<file path="src/rtl/rv32_pipe_pkg.sv">
// rtl/rv32_pipe_pkg.sv - shared constants and entry type for the RV32 pipeline stage
package rv32_pipe_pkg;

    localparam logic [31:0] RV32_NOP      = 32'h0000_0013;
    localparam int          DEF_XLEN      = 32;
    localparam int          DEF_NUM_LANES = 4;
    localparam int          DEF_CTRL_W    = 3;
    localparam int          DEF_RSEL_W    = 5;

    typedef struct packed {
        logic [DEF_NUM_LANES*DEF_XLEN-1:0] data;
        logic [DEF_CTRL_W-1:0]             ctrl;
        logic                              hlt;
        logic [31:0]                       code;
        logic [DEF_RSEL_W-1:0]             rd;
    } pipe_entry_t;

endpackage

</file>
<file path="src/rtl/rv32_pipe_entry.sv">
// rtl/rv32_pipe_entry.sv - one valid+payload slot with load, clear and bubble controls
module rv32_pipe_entry
    import rv32_pipe_pkg::*;
#(
    parameter int DW     = DEF_NUM_LANES * DEF_XLEN,
    parameter int CTRL_W = DEF_CTRL_W,
    parameter int RSEL_W = DEF_RSEL_W
) (
    input  logic              clk,
    input  logic              rst_n,
    input  logic              load_i,
    input  logic              clear_i,
    input  logic              bubble_i,
    input  logic [DW-1:0]     data_i,
    input  logic [CTRL_W-1:0] ctrl_i,
    input  logic              hlt_i,
    input  logic [31:0]       code_i,
    input  logic [RSEL_W-1:0] rd_i,
    output logic              valid_o,
    output logic [DW-1:0]     data_o,
    output logic [CTRL_W-1:0] ctrl_o,
    output logic              hlt_o,
    output logic [31:0]       code_o,
    output logic [RSEL_W-1:0] rd_o
);

    logic              valid_q, valid_d;
    logic [DW-1:0]     data_q, data_d;
    logic [CTRL_W-1:0] ctrl_q, ctrl_d;
    logic              hlt_q, hlt_d;
    logic [31:0]       code_q, code_d;
    logic [RSEL_W-1:0] rd_q, rd_d;

    // A bubble turns the slot into a side-effect-free NOP but leaves the data lanes alone.
    always_comb begin
        valid_d = valid_q;
        data_d  = data_q;
        ctrl_d  = ctrl_q;
        hlt_d   = hlt_q;
        code_d  = code_q;
        rd_d    = rd_q;
        if (bubble_i) begin
            valid_d = 1'b0;
            ctrl_d  = '0;
            hlt_d   = 1'b0;
            code_d  = RV32_NOP;
            rd_d    = '0;
        end else if (load_i) begin
            valid_d = 1'b1;
            data_d  = data_i;
            ctrl_d  = ctrl_i;
            hlt_d   = hlt_i;
            code_d  = code_i;
            rd_d    = rd_i;
        end else if (clear_i) begin
            valid_d = 1'b0;
        end
    end

    always_ff @(posedge clk) begin
        if (!rst_n) begin
            valid_q <= 1'b0;
            data_q  <= '0;
            ctrl_q  <= '0;
            hlt_q   <= 1'b1;
            code_q  <= RV32_NOP;
            rd_q    <= '0;
        end else begin
            valid_q <= valid_d;
            data_q  <= data_d;
            ctrl_q  <= ctrl_d;
            hlt_q   <= hlt_d;
            code_q  <= code_d;
            rd_q    <= rd_d;
        end
    end

    assign valid_o = valid_q;
    assign data_o  = data_q;
    assign ctrl_o  = ctrl_q;
    assign hlt_o   = hlt_q;
    assign code_o  = code_q;
    assign rd_o    = rd_q;

endmodule

</file>
<file path="src/rtl/rv32_pipe_skid_stage.sv">
// rtl/rv32_pipe_skid_stage.sv - registered valid/ready pipeline stage with optional skid slot
module rv32_pipe_skid_stage
    import rv32_pipe_pkg::*;
#(
    parameter int XLEN      = DEF_XLEN,
    parameter int NUM_LANES = DEF_NUM_LANES,
    parameter int CTRL_W    = DEF_CTRL_W,
    parameter int RSEL_W    = DEF_RSEL_W,
    parameter int SKID      = 1,
    parameter int CNT_W     = 16
) (
    input  logic                      clk,
    input  logic                      rst_n,
    input  logic                      flush,
    input  logic                      in_valid,
    output logic                      in_ready,
    input  logic [NUM_LANES*XLEN-1:0] in_data,
    input  logic [CTRL_W-1:0]         in_ctrl,
    input  logic                      in_hlt,
    input  logic [31:0]               in_code,
    input  logic [RSEL_W-1:0]         in_rd,
    output logic                      out_valid,
    input  logic                      out_ready,
    output logic [NUM_LANES*XLEN-1:0] out_data,
    output logic [CTRL_W-1:0]         out_ctrl,
    output logic                      out_hlt,
    output logic [31:0]               out_code,
    output logic [RSEL_W-1:0]         out_rd,
    output logic [1:0]                occupancy,
    output logic [CNT_W-1:0]          stall_cycles
);

    localparam int DW = NUM_LANES * XLEN;

    logic              accept, drain, rdy_raw;
    logic              m_v, m_load, m_clr, s_v;
    logic [DW-1:0]     m_data, s_data, m_src_data;
    logic [CTRL_W-1:0] m_ctrl, s_ctrl, m_src_ctrl;
    logic              m_hlt, s_hlt, m_src_hlt;
    logic [31:0]       m_code, s_code, m_src_code;
    logic [RSEL_W-1:0] m_rd, s_rd, m_src_rd;
    logic [CNT_W-1:0]  stall_q, stall_d;

    assign in_ready = rst_n & rdy_raw;
    assign accept   = in_valid & in_ready;
    assign drain    = m_v & out_ready;

    // M refills from S whenever S holds the older entry, otherwise from the input.
    assign m_src_data = s_v ? s_data : in_data;
    assign m_src_ctrl = s_v ? s_ctrl : in_ctrl;
    assign m_src_hlt  = s_v ? s_hlt  : in_hlt;
    assign m_src_code = s_v ? s_code : in_code;
    assign m_src_rd   = s_v ? s_rd   : in_rd;

    generate
        if (SKID != 0) begin : g_skid
            logic s_load, s_clr;

            // Ready depends only on S being empty, so no out_ready->in_ready path exists.
            assign rdy_raw = ~s_v;
            assign m_load  = s_v ? drain : (accept & (~m_v | drain));
            assign m_clr   = drain & ~m_load;
            assign s_load  = accept & m_v & ~drain;
            assign s_clr   = s_v & drain;

            rv32_pipe_entry #(.DW(DW), .CTRL_W(CTRL_W), .RSEL_W(RSEL_W)) u_s (
                .clk      (clk),
                .rst_n    (rst_n),
                .load_i   (s_load),
                .clear_i  (s_clr),
                .bubble_i (flush),
                .data_i   (in_data),
                .ctrl_i   (in_ctrl),
                .hlt_i    (in_hlt),
                .code_i   (in_code),
                .rd_i     (in_rd),
                .valid_o  (s_v),
                .data_o   (s_data),
                .ctrl_o   (s_ctrl),
                .hlt_o    (s_hlt),
                .code_o   (s_code),
                .rd_o     (s_rd)
            );
        end else begin : g_single
            assign rdy_raw = ~m_v | out_ready;
            assign m_load  = accept;
            assign m_clr   = drain & ~accept;
            assign s_v     = 1'b0;
            assign s_data  = '0;
            assign s_ctrl  = '0;
            assign s_hlt   = 1'b0;
            assign s_code  = RV32_NOP;
            assign s_rd    = '0;
        end
    endgenerate

    rv32_pipe_entry #(.DW(DW), .CTRL_W(CTRL_W), .RSEL_W(RSEL_W)) u_m (
        .clk      (clk),
        .rst_n    (rst_n),
        .load_i   (m_load),
        .clear_i  (m_clr),
        .bubble_i (flush),
        .data_i   (m_src_data),
        .ctrl_i   (m_src_ctrl),
        .hlt_i    (m_src_hlt),
        .code_i   (m_src_code),
        .rd_i     (m_src_rd),
        .valid_o  (m_v),
        .data_o   (m_data),
        .ctrl_o   (m_ctrl),
        .hlt_o    (m_hlt),
        .code_o   (m_code),
        .rd_o     (m_rd)
    );

    always_comb begin
        stall_d = stall_q;
        if (m_v && !out_ready && !(&stall_q)) begin
            stall_d = stall_q + CNT_W'(1);
        end
    end

    always_ff @(posedge clk) begin
        if (!rst_n) begin
            stall_q <= '0;
        end else begin
            stall_q <= stall_d;
        end
    end

    assign out_valid    = m_v;
    assign out_data     = m_data;
    assign out_ctrl     = m_v ? m_ctrl : '0;
    assign out_hlt      = m_hlt;
    assign out_code     = m_code;
    assign out_rd       = m_rd;
    assign occupancy    = {1'b0, m_v} + {1'b0, s_v};
    assign stall_cycles = stall_q;

endmodule
</file>
<file path="config.mk">
export PLATFORM = asap7
export DESIGN_NAME = rv32_pipe_skid_stage
export DESIGN_NICKNAME = d
export VERILOG_FILES = /design/src/rtl/rv32_pipe_pkg.sv /design/src/rtl/rv32_pipe_entry.sv /design/src/rtl/rv32_pipe_skid_stage.sv
export SDC_FILE = /design/constraint.sdc
export NUM_CORES = 1
export LEC_CHECK = 0
export BUFFER_PORTS_ARGS = -buffer_cell BUFx4_ASAP7_75t_R
export CORE_MARGIN = 1.5
export CORE_UTILIZATION = 44
export CORNER = BC
export CTS_BUF_LIST = BUFx8_ASAP7_75t_R BUFx16f_ASAP7_75t_R
export CTS_CLUSTER_SIZE = 20
export DETAILED_ROUTE_END_ITERATION = 10
export HOLD_SLACK_MARGIN = 5.0
export PLACE_DENSITY = 0.76
export REMOVE_ABC_BUFFERS = 1
export SETUP_SLACK_MARGIN = 50.0
export SLEW_MARGIN = 40
export SYNTH_ARGS = -nofsm -noshare
export SYNTH_HDL_FRONTEND = slang
export SYNTH_SLANG_ARGS = --single-unit
</file>
<file path="constraint.sdc">
# times in ps, capacitances in fF
create_clock -name clk -period 200 [get_ports clk]
set_input_delay 40 -clock clk [delete_from_list [all_inputs] [get_ports clk]]
set_output_delay 40 -clock clk [all_outputs]
set_load 2 [all_outputs]
</file>
After elaboration in Yosys (flattened, before gate mapping)
Cells that the tools add are included.
- bits in registers: 356
- bits in latches: 0
- RAM bits: 0
- memory bits (read-only): 0
- input port bits: 174
- output and inout bits: 189
- logic and storage cells: 57
- memories: 0
- add/sub/neg operators: 2
- $mul: 0
- div/mod/pow operators: 0
- order comparisons: 0
- equality and inequality tests: 0
- shift operators: 0
- mux-type cells: 15
- bitwise gates (word level): 15
- reductions and logical operators: 12
- operators by type and width (kind ; count):
    $mux 128 ; 1
    $mux 32 ; 1
    $add 16x1->16 const B ; 1
    $reduce_and 16->1 ; 1
    $mux 1 ; 10
    $and 1x1->1 ; 8
    $reduce_bool 2->1 ; 4
    $mux 3 ; 2
    $not 1->1 ; 6
    $mux 5 ; 1
    $reduce_and 2->1 ; 2
    $add 1x1->2 ; 1
    $logic_and 1x1->1 ; 2
    $logic_not 1->1 ; 2
    $reduce_or 2->1 ; 1
    $or 1x1->1 ; 1

Depth between registers and ports, before layout
Gate-level depths: netlist of run 1.
- depth in word-level cells: 9
- gate-level depth with buffers: 8
- mapped depth without buffers: 4

Modules after synthesis
Synthesis of run 1 repeated with hierarchy kept, for this count alone.
- cell total of the unflattened synthesis: 2013
- area, all modules: 244.988 µm²
- modules (own cells, without submodules) (module ; times used ; cells each ; area each (µm²)):
    rv32_pipe_entry ; 2 ; 758 ; 99.159
    rv32_pipe_skid_stage ; 1 ; 497 ; 46.671

Worst setup path before layout of run 1
OpenSTA, ideal clock, no wires.
- kind: register -> register
- start point: register u_m.valid_q (netlist: u_m.valid_o)
- end point: register u_m.data_q[100] (netlist: u_m.data_o[100])
- setup time: 15.2 ps
- data arrival time: 185.2 ps
- data required time: 184.8 ps
- slack: -0.4 ps
- cell stages (with the launch flop): 9
- buffers on the path: 4
- cell sequence: DFFHQNx1 > BUFx6f > OR2x2 > BUFx6f > OA21x2 > AND3x1 > BUFx3 > BUFx3 > OA211x2
- cells in the longest elaborated chain, start to end: 5
- RTL lines (element ; RTL line ; text):
    from (decl) ; rv32_pipe_entry.sv:27 ; logic valid_q, valid_d;
    from (signal assigned) ; rv32_pipe_entry.sv:69 ; valid_q <= valid_d;
    $and 1x1->1 / $not 1->1 (equally long branches) ; rv32_pipe_skid_stage.sv:46, rv32_pipe_skid_stage.sv:61 ;
    $or 1x1->1 ; rv32_pipe_skid_stage.sv:61 ; assign m_load = s_v ? drain : (accept & (~m_v | drain));
    $and 1x1->1 ; rv32_pipe_skid_stage.sv:61 ;
    $mux 1 * ; rv32_pipe_skid_stage.sv:61 ;
    $reduce_and 2->1 (no line) * ; - ;
    to (signal assigned) ; rv32_pipe_entry.sv:70 ; data_q <= data_d;
    to (decl) ; rv32_pipe_entry.sv:28 ; logic [DW-1:0] data_q, data_d;
Every way passes the cells marked *; elsewhere a longest branch is shown, timed or not.
A chain may end at the register's enable or synchronous reset.

Worst setup path in the final report of run 1
- start point: register g_skid.u_s.valid_q (netlist: g_skid.u_s.valid_o)
- end point: register u_m.data_q[83] (netlist: u_m.data_o[83])
- cells in the longest elaborated chain, start to end: 6
- RTL lines (element ; RTL line ; text):
    from (decl) ; rv32_pipe_entry.sv:27 ;
    from (signal assigned) ; rv32_pipe_entry.sv:69 ;
    $not 1->1 ; rv32_pipe_skid_stage.sv:60 ; assign rdy_raw = ~s_v;
    $and 1x1->1 ; rv32_pipe_skid_stage.sv:44 ; assign in_ready = rst_n & rdy_raw;
    $and 1x1->1 ; rv32_pipe_skid_stage.sv:45 ; assign accept = in_valid & in_ready;
    $and 1x1->1 ; rv32_pipe_skid_stage.sv:61 ;
    $mux 1 ; rv32_pipe_skid_stage.sv:61 ;
    $reduce_and 2->1 (no line) ; - ;
Several ways; a longest one is shown, not always the timed one.

==> results of run 1 <==
[worst min-delay path, cell delays in order]
cell	delay, ps
BUFx2	11
BUFx4	17
OA211x2	22
[Yosys cell counts, types with 13 or more instances]
cell type,n
AND2x2,133
AND3x1,13
AO21x1,179
BUFx2,140
BUFx3,29
BUFx6f,17
DFFHQNx1,356
INVx1,321
NAND2x1,51
NOR2x1,45
OA211x2,336
OR2x2,131
OR3x1,51
OR4x1,140
[layout make-up]
type / count / area [sq um] / share of cell area, %
well taps: 172 / 5.02 / 1.65
clock buffers: 21 / 6.30 / 2.07
multi-input cells: 1107 / 111 / 36.4
repair buffers: 587 / 64.0 / 21.0
inverters: 322 / 14.3 / 4.70
clock inverters: 2 / 0.102 / 0.0335
flip-flops and latches: 356 / 104 / 34.1
[routing by layer]
| metal | global-route usage (%) | share of wire, % | vias to the layer above |
|---|---|---|---|
| M1 | - | - | 7478 |
| M2 | 25.6 | 38 | 10553 |
| M3 | 20.2 | 44 | 1580 |
| M4 | 5.05 | 15 | 212 |
| M5 | 1.83 | 3.0 | 0 |
| M6 | 0 | 0 | 0 |
| M7 | 0 | 0 | - |
[metrics by stage]
stage	setup TNS, ps	power (mW)	hold slack (ps)	setup WS (ps)
6_report	-6846	5.43	9.57	-31.5
3_3_place_gp	-466	3.66	44.5	-5.50
5_1_grt	-8980	5.53	5.42	-38.4
3_5_place_dp	-662	3.66	45.3	-5.95
2_1_floorplan	-291044	3.30	39.5	-1161
4_1_cts	-6615	5.44	5.09	-31.1
[logic make-up after synthesis]
logic type,synth area share (%)
flops,42.7
xor+xnor,0.0660
simple gates,21.5
buf+inv,12.1
compound gates,23.6
[worst paths after layout]
kind	slack, ps	startpoint	cells after the start	endpoint
max	-32	g_skid.u_s.valid_o	10	u_m.data_o[83]
min	10	in_code[3]	3	g_skid.u_s.code_o[3]
max reg2reg	-32	g_skid.u_s.valid_o	10	u_m.data_o[83]
min reg2reg	46	g_skid.u_s.code_o[0]	2	g_skid.u_s.code_o[0]
[cell usage in the layout (no fill, tap or decap), drive strengths merged]
cell / count
BUF: 608
DFFHQN: 356
OA211: 336
INV: 324
AO21: 179
OR4: 140
AND2: 133
OR2: 131
NAND2: 52
OR3: 51
NOR2: 46
AND3: 13
OA21: 6
OAI21: 6
AOI21: 3
AND4: 3
NOR3: 2
AOI211: 2
XOR2: 1
NAND3: 1
OAI22: 1
AO31: 1
[timing repair]
item	CTS	global route
endpoints found under the hold margin	39	0
setup endpoints to repair	545	545
pin swaps	18	5
resized for setup	118	14
setup buffers	29	2
hold buffers	49	0
gates cloned	13	5
[power breakdown]
| group | total (mW) | internal [mW] | switching (mW) |
|---|---|---|---|
| Sequential | 2.81 | 2.78 | 0.0217 |
| Combinational | 0.808 | 0.466 | 0.341 |
| Clock | 1.81 | 0.895 | 0.919 |
| Total | 5.43 | 4.15 | 1.28 |
[sequential cells by signal, summed over array words and instances, names as in the netlist]
register	count
g_skid.u_s.hlt_o	1
g_skid.u_s.ctrl_o	3
u_m.code_o	32
u_m.ctrl_o	3
stall_cycles	16
u_m.rd_o	5
g_skid.u_s.code_o	32
u_m.data_o	128
g_skid.u_s.rd_o	5
g_skid.u_s.data_o	128
u_m.hlt_o	1
g_skid.u_s.valid_o	1
u_m.valid_o	1
==> results.txt, run 1 <==
- Outcome: complete, but fails checks
- Violations in the final reports: setup timing
- Kind of path behind the tightest hold check: input pin to register
* DR WL M3: 2930 um
- The core region is 544 sq um.
- Final-report hold violation count: 0
- CTS saw 356 sinks.
* Total of flip-flops plus latches after synthesis: 356
* Via count of the first global-routing pass: 17916
* Time the final worst path needs with I/O delays and setup: 232 ps
* Worst Path Class, Setup: register to register
* Cell taking the most area after synthesis: DFFHQNx1
* Area fraction of the dominant cell type after synthesis: 42.7%
- Final core area utilization: 55.9%
- Slowest cell delay on critical path: 53 ps
* Post-synthesis sequential area ratio: 42.7%
* Clock root buffer: BUFx8
* Gate Count Post-Synth: 1970
* Dpl cell area: 285 sq um
- Across every metal layer, demand over resource in global routing totals 10.8%.
- Worst-margin pin slew: 106 ps
* Routed length per placed instance: 2.57 um
- The number of slew-limit violations in the final report was 0.
- Final net count: 2569
* Mean instance size in the synthesized netlist: 0.123 sq um
- Highest net fanout along the worst path: 7
- Of all flip-flops after synthesis, the portion carrying an async set or reset was 0%.
- Max Fclk: 4320 MHz
- Setup repair after global routing could not meet its margin everywhere.
- Relative to the synthesized area, the layout overhead comes to 25.3%.
- Proportion of layout cells with a drive suffix above 1: 51.9%
- RD Place Congestion: 0.571
- In this run the power density over the cells is 17800 nW/um^2.
* DIE AREA: 702 sq um
- For the final database, setup skew stands at 7.24 ps.
- After detailed routing, the total wire length is 6590 um.
* Cell family contributing the most delay on the critical path: buffers and inverters
- Measured along the y axis, the die boundary spans 26.5 um.
- During I/O placement, the number of pins put on the boundary was 363.
* Crit path setup slack, layout: -31.5 ps
- Number of maximum-capacitance violations: 0
* Clk Latency, worst-skew pair: 69 ps
* Synth Cell Area: 243 sq um
- After clock tree synthesis, the clock-pin slew on the worst setup and hold paths is 14 ps.
- The worst setup path is captured at a register.
- Total congestion overflow: 0
- Count of placed standard cells including taps: 2446
- Total CTS buffers: 21
- Data required, critical path: 264 ps
- Once the floorplan was initialized, standard cells occupied 44.6% of the core.
* CTS tree: done
- M4 WL: 984 um
- After the first detailed-routing iteration, the DRC count stood at 476.
- Critical-path cell with the highest stage delay: DFFHQNx3
* Remaining DRCs: 0
- The floorplan has 86 rows.
- Fraction of the cycle the final worst path needs: 116%
- Synthesis Warnings: 1
- Summing all non-filler instances in the final layout gives an area of 304 sq um.
- Synthesis instantiated 26 different standard cells from the library.
- In this run the static leakage power is 235 nW.
- Data arrival, critical path: 295 ps
* Maximum count of clock buffers along a single path: 3
- Post-route non-filler standard cell count: 2567
- The first global-routing pass estimated 9920 um of wire.
* Number of H-tree levels: 1
- STA classifies the critical path startpoint as a register.
- Detailed-placement wirelength estimate: 4650 um
* Max-slew headroom: 67.0%
- Number of search-and-repair iterations in the first detailed-routing pass: 4
* Residual antenna-violating net count after detailed routing: 0
* # diodes: 0
- Total via count in the routed design: 19823
* Fill cell total of the finished layout: 2569
* Setup Viol. Count Final: 334
- IO Port Bufs: 362
- Bufs and invs on worst path: 6
* Cell mode on critical path: BUFx6f
* Maximum VDD drop: 7.76 mV
- The die is 26.5 um wide.
* DRT M2 WL: 2480 um
- Walking the worst path, the cells encountered are BUFx6f, BUFx3, BUFx6f, BUFx12f, BUFx6f, BUFx12f, AND2x2, AO21x1, OR4x1, OA211x2.
- Entering global routing, the biggest net connects 72 pins.
- By area the synthesized netlist is led by DFFHQNx1 43%, OA211x2 16%, AO21x1 6.4%.
- Commonest register cell after synthesis: DFFHQNx1
- In the routed layout, each cell is associated on average with a via count of 7.72.
Power figures use the tool's default switching activity.
==> run 2, diff against run 1 <==
Settings changed: CELL_PAD_IN_SITES_DETAIL_PLACEMENT from default to 1, CELL_PAD_IN_SITES_GLOBAL_PLACEMENT from default to 1, CORE_UTILIZATION 44 to 40, CTS_CLUSTER_DIAMETER from default to 30, PLACE_DENSITY 0.76 to 0.85.
==> run 2 against run 1 <==
  * Largest cell class unchanged
  * Sequential cell count is the same
  * Clock skew up 0.30 ps
  * Largest power group unchanged
  * The flow still finishes with violations (setup timing)
  * Critical path type is now register to output pin
  * Maximum frequency shrank 0.62%
==> results.txt, run 2 (synthesized netlist as in run 1, its figures left out) <==
* RD Place Congestion: 0.568
- Final count of pins violating max slew: 0
- Worst Path Class, Setup: register to output pin
- In this run, CTS created clock tree buffers numbering 21.
- Maximum count of clock buffers along a single path: 3
- Maximum VDD drop: 6.70 mV
* Startpoint type of the worst setup path: register
- Before CTS, the worst setup slack after placement is -10.2 ps.
- Number of H-tree levels: 1
- The placed instances occupy a cell area of 287 sq um.
- Summed over all layers, the routed wires come to 8410 um.
- STA classifies the critical path endpoint as an output pin.
- The number of global-route vias before repair came to 19291.
- In the routed design, unresolved DRC markers number 0.
- Number of maximum-capacitance violations: 0
- Violations in the final reports: setup timing
- The min-delay analysis places its worst path in the category input pin to register.
- Leakage: 275 nW
* Total congestion overflow: 0
- STA puts the critical path data required time at 160 ps.
- For the pin with the worst max-slew slack, the measured transition is 148 ps.
* All-Layer GR Usage: 11.4%
* IO Port Bufs: 362
- Clock-pin slew was measured on the worst setup and hold paths at 16 ps.
- Using the TritonRoute via totals, the vias-per-cell ratio works out to 7.95.
* Number of search-and-repair iterations in the first detailed-routing pass: 4
- The number of placed instances, taps included, is 2475.
- Subtracting the final worst setup slack from the clock period gives 233 ps.
- Ports placed on the boundary: 363
- From left edge to right edge, the die measures 27.6 um.
- The count of nets left with antenna violations once routing finished came out at 0.
* Worst r2r path cells: 10
- Headroom to the max-slew limit came out at 53.8%.
- From bottom edge to top edge, the die measures 27.6 um.
- For this run, the share of the core covered by cells in the final layout is 55.0%.
- Count of clock tree sinks: 356
- Along the worst path, the maximum fanout reaches 5.
* Area of the core: 598 sq um
- Crit path setup slack, layout: -33.0 ps
* Hold path depth: 3
- Fraction of the cycle the final worst path needs: 116%
* Routed length per placed instance: 3.11 um
- DIE AREA: 764 sq um
- Commonest cells after routing, fill and taps aside: 355 x DFFHQNx1, 354 x BUFx4, 336 x OA211x2
- The repair_antennas step left the layout with diodes totalling 0.
* Final non-filler cell area: 329 sq um
- Maximum number of pins on one net before global-route repair: 97
- The finished layout holds 2701 standard cells, fillers aside.
- Clock Skew: 7.53 ps
- The filler cells instantiated in the layout total 3954.
- The number of failing hold endpoints at the final stage is 0.
- At the worst endpoint, the arrival time is 193 ps.
* Clock root buffer: BUFx8
* CTS tree: done
- Total power for the finished layout comes to 5.61 mW.
- Setup Viol. Count Final: 345
- The first global-routing pass estimated 11200 um of wire.
- Proportion of layout cells with a drive suffix above 1: 54.0%
- Detailed-placement wirelength estimate: 5160 um
- The first routing iteration left 510 violations.
- Row generation in the floorplan step produced 90 rows.
* Total via count in the routed design: 21461
- Final net count: 2688
- From synthesis to final layout, the design area changed by 35.6%.
* Clk Latency, worst-skew pair: 70 ps
- Power spread over the standard cell area amounts to 17000 nW/um^2.
- Unrepaired setup endpoints after global routing: yes
* Outcome: complete, but fails checks
* Starting density of the core: 40.6%
- Most common cell after layout, fill and taps aside: DFFHQNx1
* Max Fclk: 4290 MHz
==> run 2: cell count changes in the layout (fill, tap and decap cells not counted), moves of 8 or more <==
cell | before | now
BUFx4 | 346 | 354
AND2x2 | 124 | 106
BUFx2 | 50 | 60
BUFx3 | 82 | 94
BUFx12f | 19 | 82
AND2x4 | 9 | 27
BUFx6f | 82 | 103
==> run 2: repair_timing <==
action / CTS / global route
resized for setup: 203 / 150
hold buffers: 44 / 15
setup endpoints to repair: 545 / 545
hold endpoints to repair: 38 / 15
gates cloned: 32 / 28
setup buffers: 41 / 35
pin swaps: 21 / 102
==> run 2: power breakdown <==
group / switching [mW] / total [mW] / leakage [nW] / internal (mW)
registers: 0.0232 / 2.80 / 58.3 / 2.78
clock network: 0.975 / 1.88 / 6.51 / 0.905
logic: 0.381 / 0.923 / 210 / 0.541
==> run 2: final cells by class <==
cell class / instances / area, sq um / area share, %
Clock buffer: 21 / 6.30 / 1.91
Clock inverter: 9 / 0.423 / 0.128
Inverter: 322 / 14.3 / 4.36
Multi-Input combinational cell: 1106 / 112 / 34.0
Sequential cell: 356 / 104 / 31.5
Tap cell: 180 / 5.25 / 1.59
Timing Repair Buffer: 707 / 87.1 / 26.5
==> run 2: path summary, 6_finish.rpt <==
path	start	to	slack, ps
worst max-delay path	g_skid.u_s.valid_o	in_ready	-33
worst min-delay path	in_code[10]	g_skid.u_s.code_o[10]	7
worst max register to register	g_skid.u_s.valid_o	u_m.data_o[110]	-33
worst min register to register	g_skid.u_s.code_o[1]	g_skid.u_s.code_o[1]	48
==> run 2: layer usage <==
metal	routed length, um	track usage (%)	vias to the layer above
M2	2980	26.2	11894
M7	0	0	-
M5	209	1.88	2
M3	4080	22.9	1627
M4	1130	4.65	217
M1	-	-	7721
M6	2	0	0
==> run 2: per-stage QoR <==
step,hold WS (ps),setup TNS (ps)
2_1_floorplan,39.5,-291044
6_report,6.55,-8103
3_5_place_dp,45.0,-882
4_1_cts,5.01,-4228
5_1_grt,2.33,-9739
3_3_place_gp,44.7,-805
==> run 2: critical path, stage by stage, from the launching register on <==
cell,delay [ps]
DFFHQNx3,50
BUFx6f,19
BUFx12f,14
BUFx12f,12
AND2x4,13
BUFx6f,12
==> run 3, diff against run 2 <==
Settings changed: ABC_AREA from default to 1, CORE_UTILIZATION 40 to 43, SYNTH_HIERARCHICAL from default to 1, SYNTH_MINIMUM_KEEP_SIZE from default to 0.
==> run 3 against run 2 <==
  * The flow still finishes with violations (setup timing)
  * Critical path depth increased by 5
  * Combinational power grew 66%
  * Clock skew is 2.6 ps higher
  * Count of clock-buffer cells in the layout is the same
  * Die area rose by 24%
==> results.txt, run 3 <==
* Outcome: complete, but fails checks
* Violations in the final reports: setup timing
- The worst register-to-register path has a depth of 10.
* Data arrival, critical path: 287 ps
* RD Place Congestion: 0.546
* Post-synthesis sequential area ratio: 31.2%
* Synthesis Warnings: 34
- Based on the critical path, the design can be clocked at up to 4240 MHz.
- Sum of negative setup slack: -5960 ps
- Hold path depth: 4
* Routed length per placed instance: 3.42 um
- In this run the tightest slew margin relative to its limit is 52.8%.
* DIE AREA: 950 sq um
- Detailed-placement wirelength estimate: 6040 um
* Clock Skew: 10.2 ps
- The largest individual stage delay along the critical path comes from the cell DFFHQNx1.
* Overall power after layout: 6.20 mW
- Synthesis instantiated 25 different standard cells from the library.
- In the final routing, the length of wire on M2 measures 4120 um.
- In the layout the commonest cells are 354 x DFFHQNx1, 315 x BUFx2, 285 x INVx1.
- In the post-synthesis netlist, the cell with the most instances is INVx1.
- Ports placed on the boundary: 363
* Register-to-register path setup slack: -36 ps
- Maximum count of clock buffers along a single path: 3
- The finished cells cover 467 sq um.
- In the post-synthesis netlist, the biggest area contributors are DFFHQNx1 31%, NAND3x2 18%, AOI21x1 9.6%.
* Unrepaired setup endpoints after global routing: yes
* IO Port Bufs: 362
* M4 WL: 1090 um
- Of the cells placed in the final design, the portion with a size suffix greater than 1 is 53.6%.
- Among all flip-flop cells after synthesis, the most frequent one is DFFHQNx1.
- Count of placed standard cells including taps: 2918
* Area of the core: 766 sq um
- In this run the number of H-tree levels came out at 1.
- For the pin with the worst max-slew slack, the measured transition is 151 ps.
- Row generation in the floorplan step produced 102 rows.
* Total CTS buffers: 21
* Mean instance size in the synthesized netlist: 0.143 sq um
- On the worst path, the slowest cell contributes a delay of 44 ps.
- CP endpoint kind: register
- The startpoint identified for the worst register-to-register timing path is g_skid.u_s/valid_o.
- Fraction of synthesis flops using an asynchronous set or reset pin: 0%
- Gate Count Post-Synth: 2326
* Leakage: 348 nW
* Y dimension of the die: 30.8 um
- Kind of path behind the tightest hold check: input pin to register
- Total via count in the routed design: 26551
- Clock-pin slew was measured on the worst setup and hold paths at 22 ps.
- Once the floorplan was initialized, standard cells occupied 43.5% of the core.
- Bufs and invs on worst path: 5
* Final-report hold violation count: 0
- Total of flip-flops plus latches after synthesis: 356
* # diodes: 0
- The first detailed-routing pass took 4 iterations.
- In the post-route analysis, the smallest setup slack over all paths is -35.7 ps.
* DP Worst Slack: -12.6 ps
- Setup violations remaining at the end of the flow were counted as 348.
- The worst path in the final design needs a cycle of 236 ps, including I/O delays and setup.
* Clk Latency, worst-skew pair: 74 ps
- The commonest cells after synthesis are 363 x INVx1, 356 x DFFHQNx1, 275 x AOI21x1.
* Clock root buffer: BUFx8
* Fill cell total of the finished layout: 4876
* Relative area change from synthesis to final layout: 40.2%
- The cell area that synthesis handed to floorplanning was 333 sq um.
* CTS tree: done
- The worst-case IR drop observed on VDD is 7.94 mV.
* End of the worst hold path: u_m/valid_o
- For this block, the initial DRC count from the detailed router was 318.
- Detailed routing placed a total of 6410 um of wire on M3.
* Residual antenna-violating net count after detailed routing: 0
- Total congestion overflow: 0
- Highest net fanout along the worst path: 6
- After layout, the worst path uses 118% of the clock period.
- In this run the power density over the cells is 13300 nW/um^2.
- CTS saw 356 sinks.
- Post-route non-filler standard cell count: 3502
* Cell taking the most area after synthesis: DFFHQNx1
- In this run the critical register-to-register path is captured at u_m/code_o[20].
- For this block, the routed nets add up to 12000 um of wire.
* Final count of pins violating max slew: 0
- Worst Path Class, Setup: register to register
* Startpoint type of the worst setup path: register
* Most common cell after layout, fill and taps aside: DFFHQNx1
- Entering global routing, the biggest net connects 55 pins.
* Dpl cell area: 378 sq um
- In this run the most critical hold path is launched from out_ready.
- Number of maximum-capacitance violations: 0
* Data required, critical path: 252 ps
- In the routed design, unresolved DRC markers number 0.
- Cell chain of the critical path: INVx3, BUFx6f, AND2x4, AO21x2, BUFx3, AND2x6, INVx8, BUFx12f, NOR2x2, AOI211x1
* Via count of the first global-routing pass: 24056
- Global routing consumed, over all layers together, 12.4% of the routing resources.
* Wire length of the first global-routing pass: 15000 um
* Area fraction of the dominant cell type after synthesis: 31.2%
* Via-per-instance ratio: 7.58
- Cell family contributing the most delay on the critical path: buffers and inverters
* Die width: 30.8 um
- The net count of the finished layout is 3421.
==> run 3: cell count changes after synthesis, moves of 55 or more <==
| cell | change |
|---|---|
| AOI211x1 | +72 |
| AOI21x1 | +272 |
| NAND3x1 | +55 |
| NAND3x2 | +200 |
| NOR2x1 | +67 |
| OA211x2 | -336 |
| OAI21x1 | +266 |
| OR2x2 | -128 |
| OR4x1 | -138 |
==> run 3: timing repair <==
action	CTS	global route
resized for setup	236	556
pin swaps	2	181
endpoints found under the setup margin	545	545
cloned	36	29
hold buffers	307	8
setup buffers	45	137
hold endpoints to repair	244	8
==> run 3: metrics by stage <==
step / hold WS, ps / utilization (%)
after floorplan: 34.6 / -
after global placement: 35.2 / 49.3
after detailed placement: 35.6 / 49.3
after CTS: 5.09 / 55.5
after global routing: 4.54 / 61.0
final: 7.98 / 61.0
==> run 3: logic make-up after synthesis <==
kind of cell / count (synthesis) / share of synthesized area, %
flip-flops: 356 / 31.2
XOR/XNOR: 3 / 0.144
buffers and inverters: 579 / 11.9
AND/OR/NAND/NOR: 591 / 29.1
AO/OA/AOI/OAI: 797 / 27.7
==> run 3: worst max path at each step <==
stage / cells after the start / slack [ps] / startpoint / to
finish: 10 / -36 / g_skid.u_s/valid_o / u_m/code_o[20]
global route: 11 / -42 / g_skid.u_s/valid_o / u_m/data_o[117]
CTS: 5 / -33 / g_skid.u_s/valid_o / occupancy[0]
detailed placement: 9 / -13 / rst_n / u_m/data_o[6]
global placement: 9 / -12 / rst_n / u_m/data_o[57]
floorplan: 6 / -2396 / g_skid.u_s/valid_o / g_skid.u_s/data_o[0]
==> run 3: routing by layer <==
layer,track usage (%),vias up,part of all wire (%)
M7,0,-,0
M6,0,0,0
M5,1.94,0,2.9
M4,3.33,270,9.1
M3,27.5,1809,54
M2,26.8,15297,34
M1,-,9175,-
==> run 3: report_power, final <==
part / leakage (nW) / switching (mW) / internal (mW)
sequential: 58.4 / 0.0296 / 2.75
combinational: 283 / 0.840 / 0.693
clock: 6.38 / 0.994 / 0.897
==> run 3: tightest hold or removal path: stages <==
cell and delay (ps):
BUFx4 16, AND3x1 17, OR2x2 14, AOI21x1 7
==> run 3: area by class of cell <==
cell class                      count  area [sq um]  area share (%)
Clock buffer                       21          6.30            1.35
Clock inverter                      1        0.0729          0.0156
Inverter                          372          18.1            3.89
Multi-Input combinational cell   1393           200            42.7
Sequential cell                   356           104            22.2
Tap cell                          256          7.46            1.60
Timing Repair Buffer             1093           130            27.8
Timing Repair inverter             10          1.79           0.384
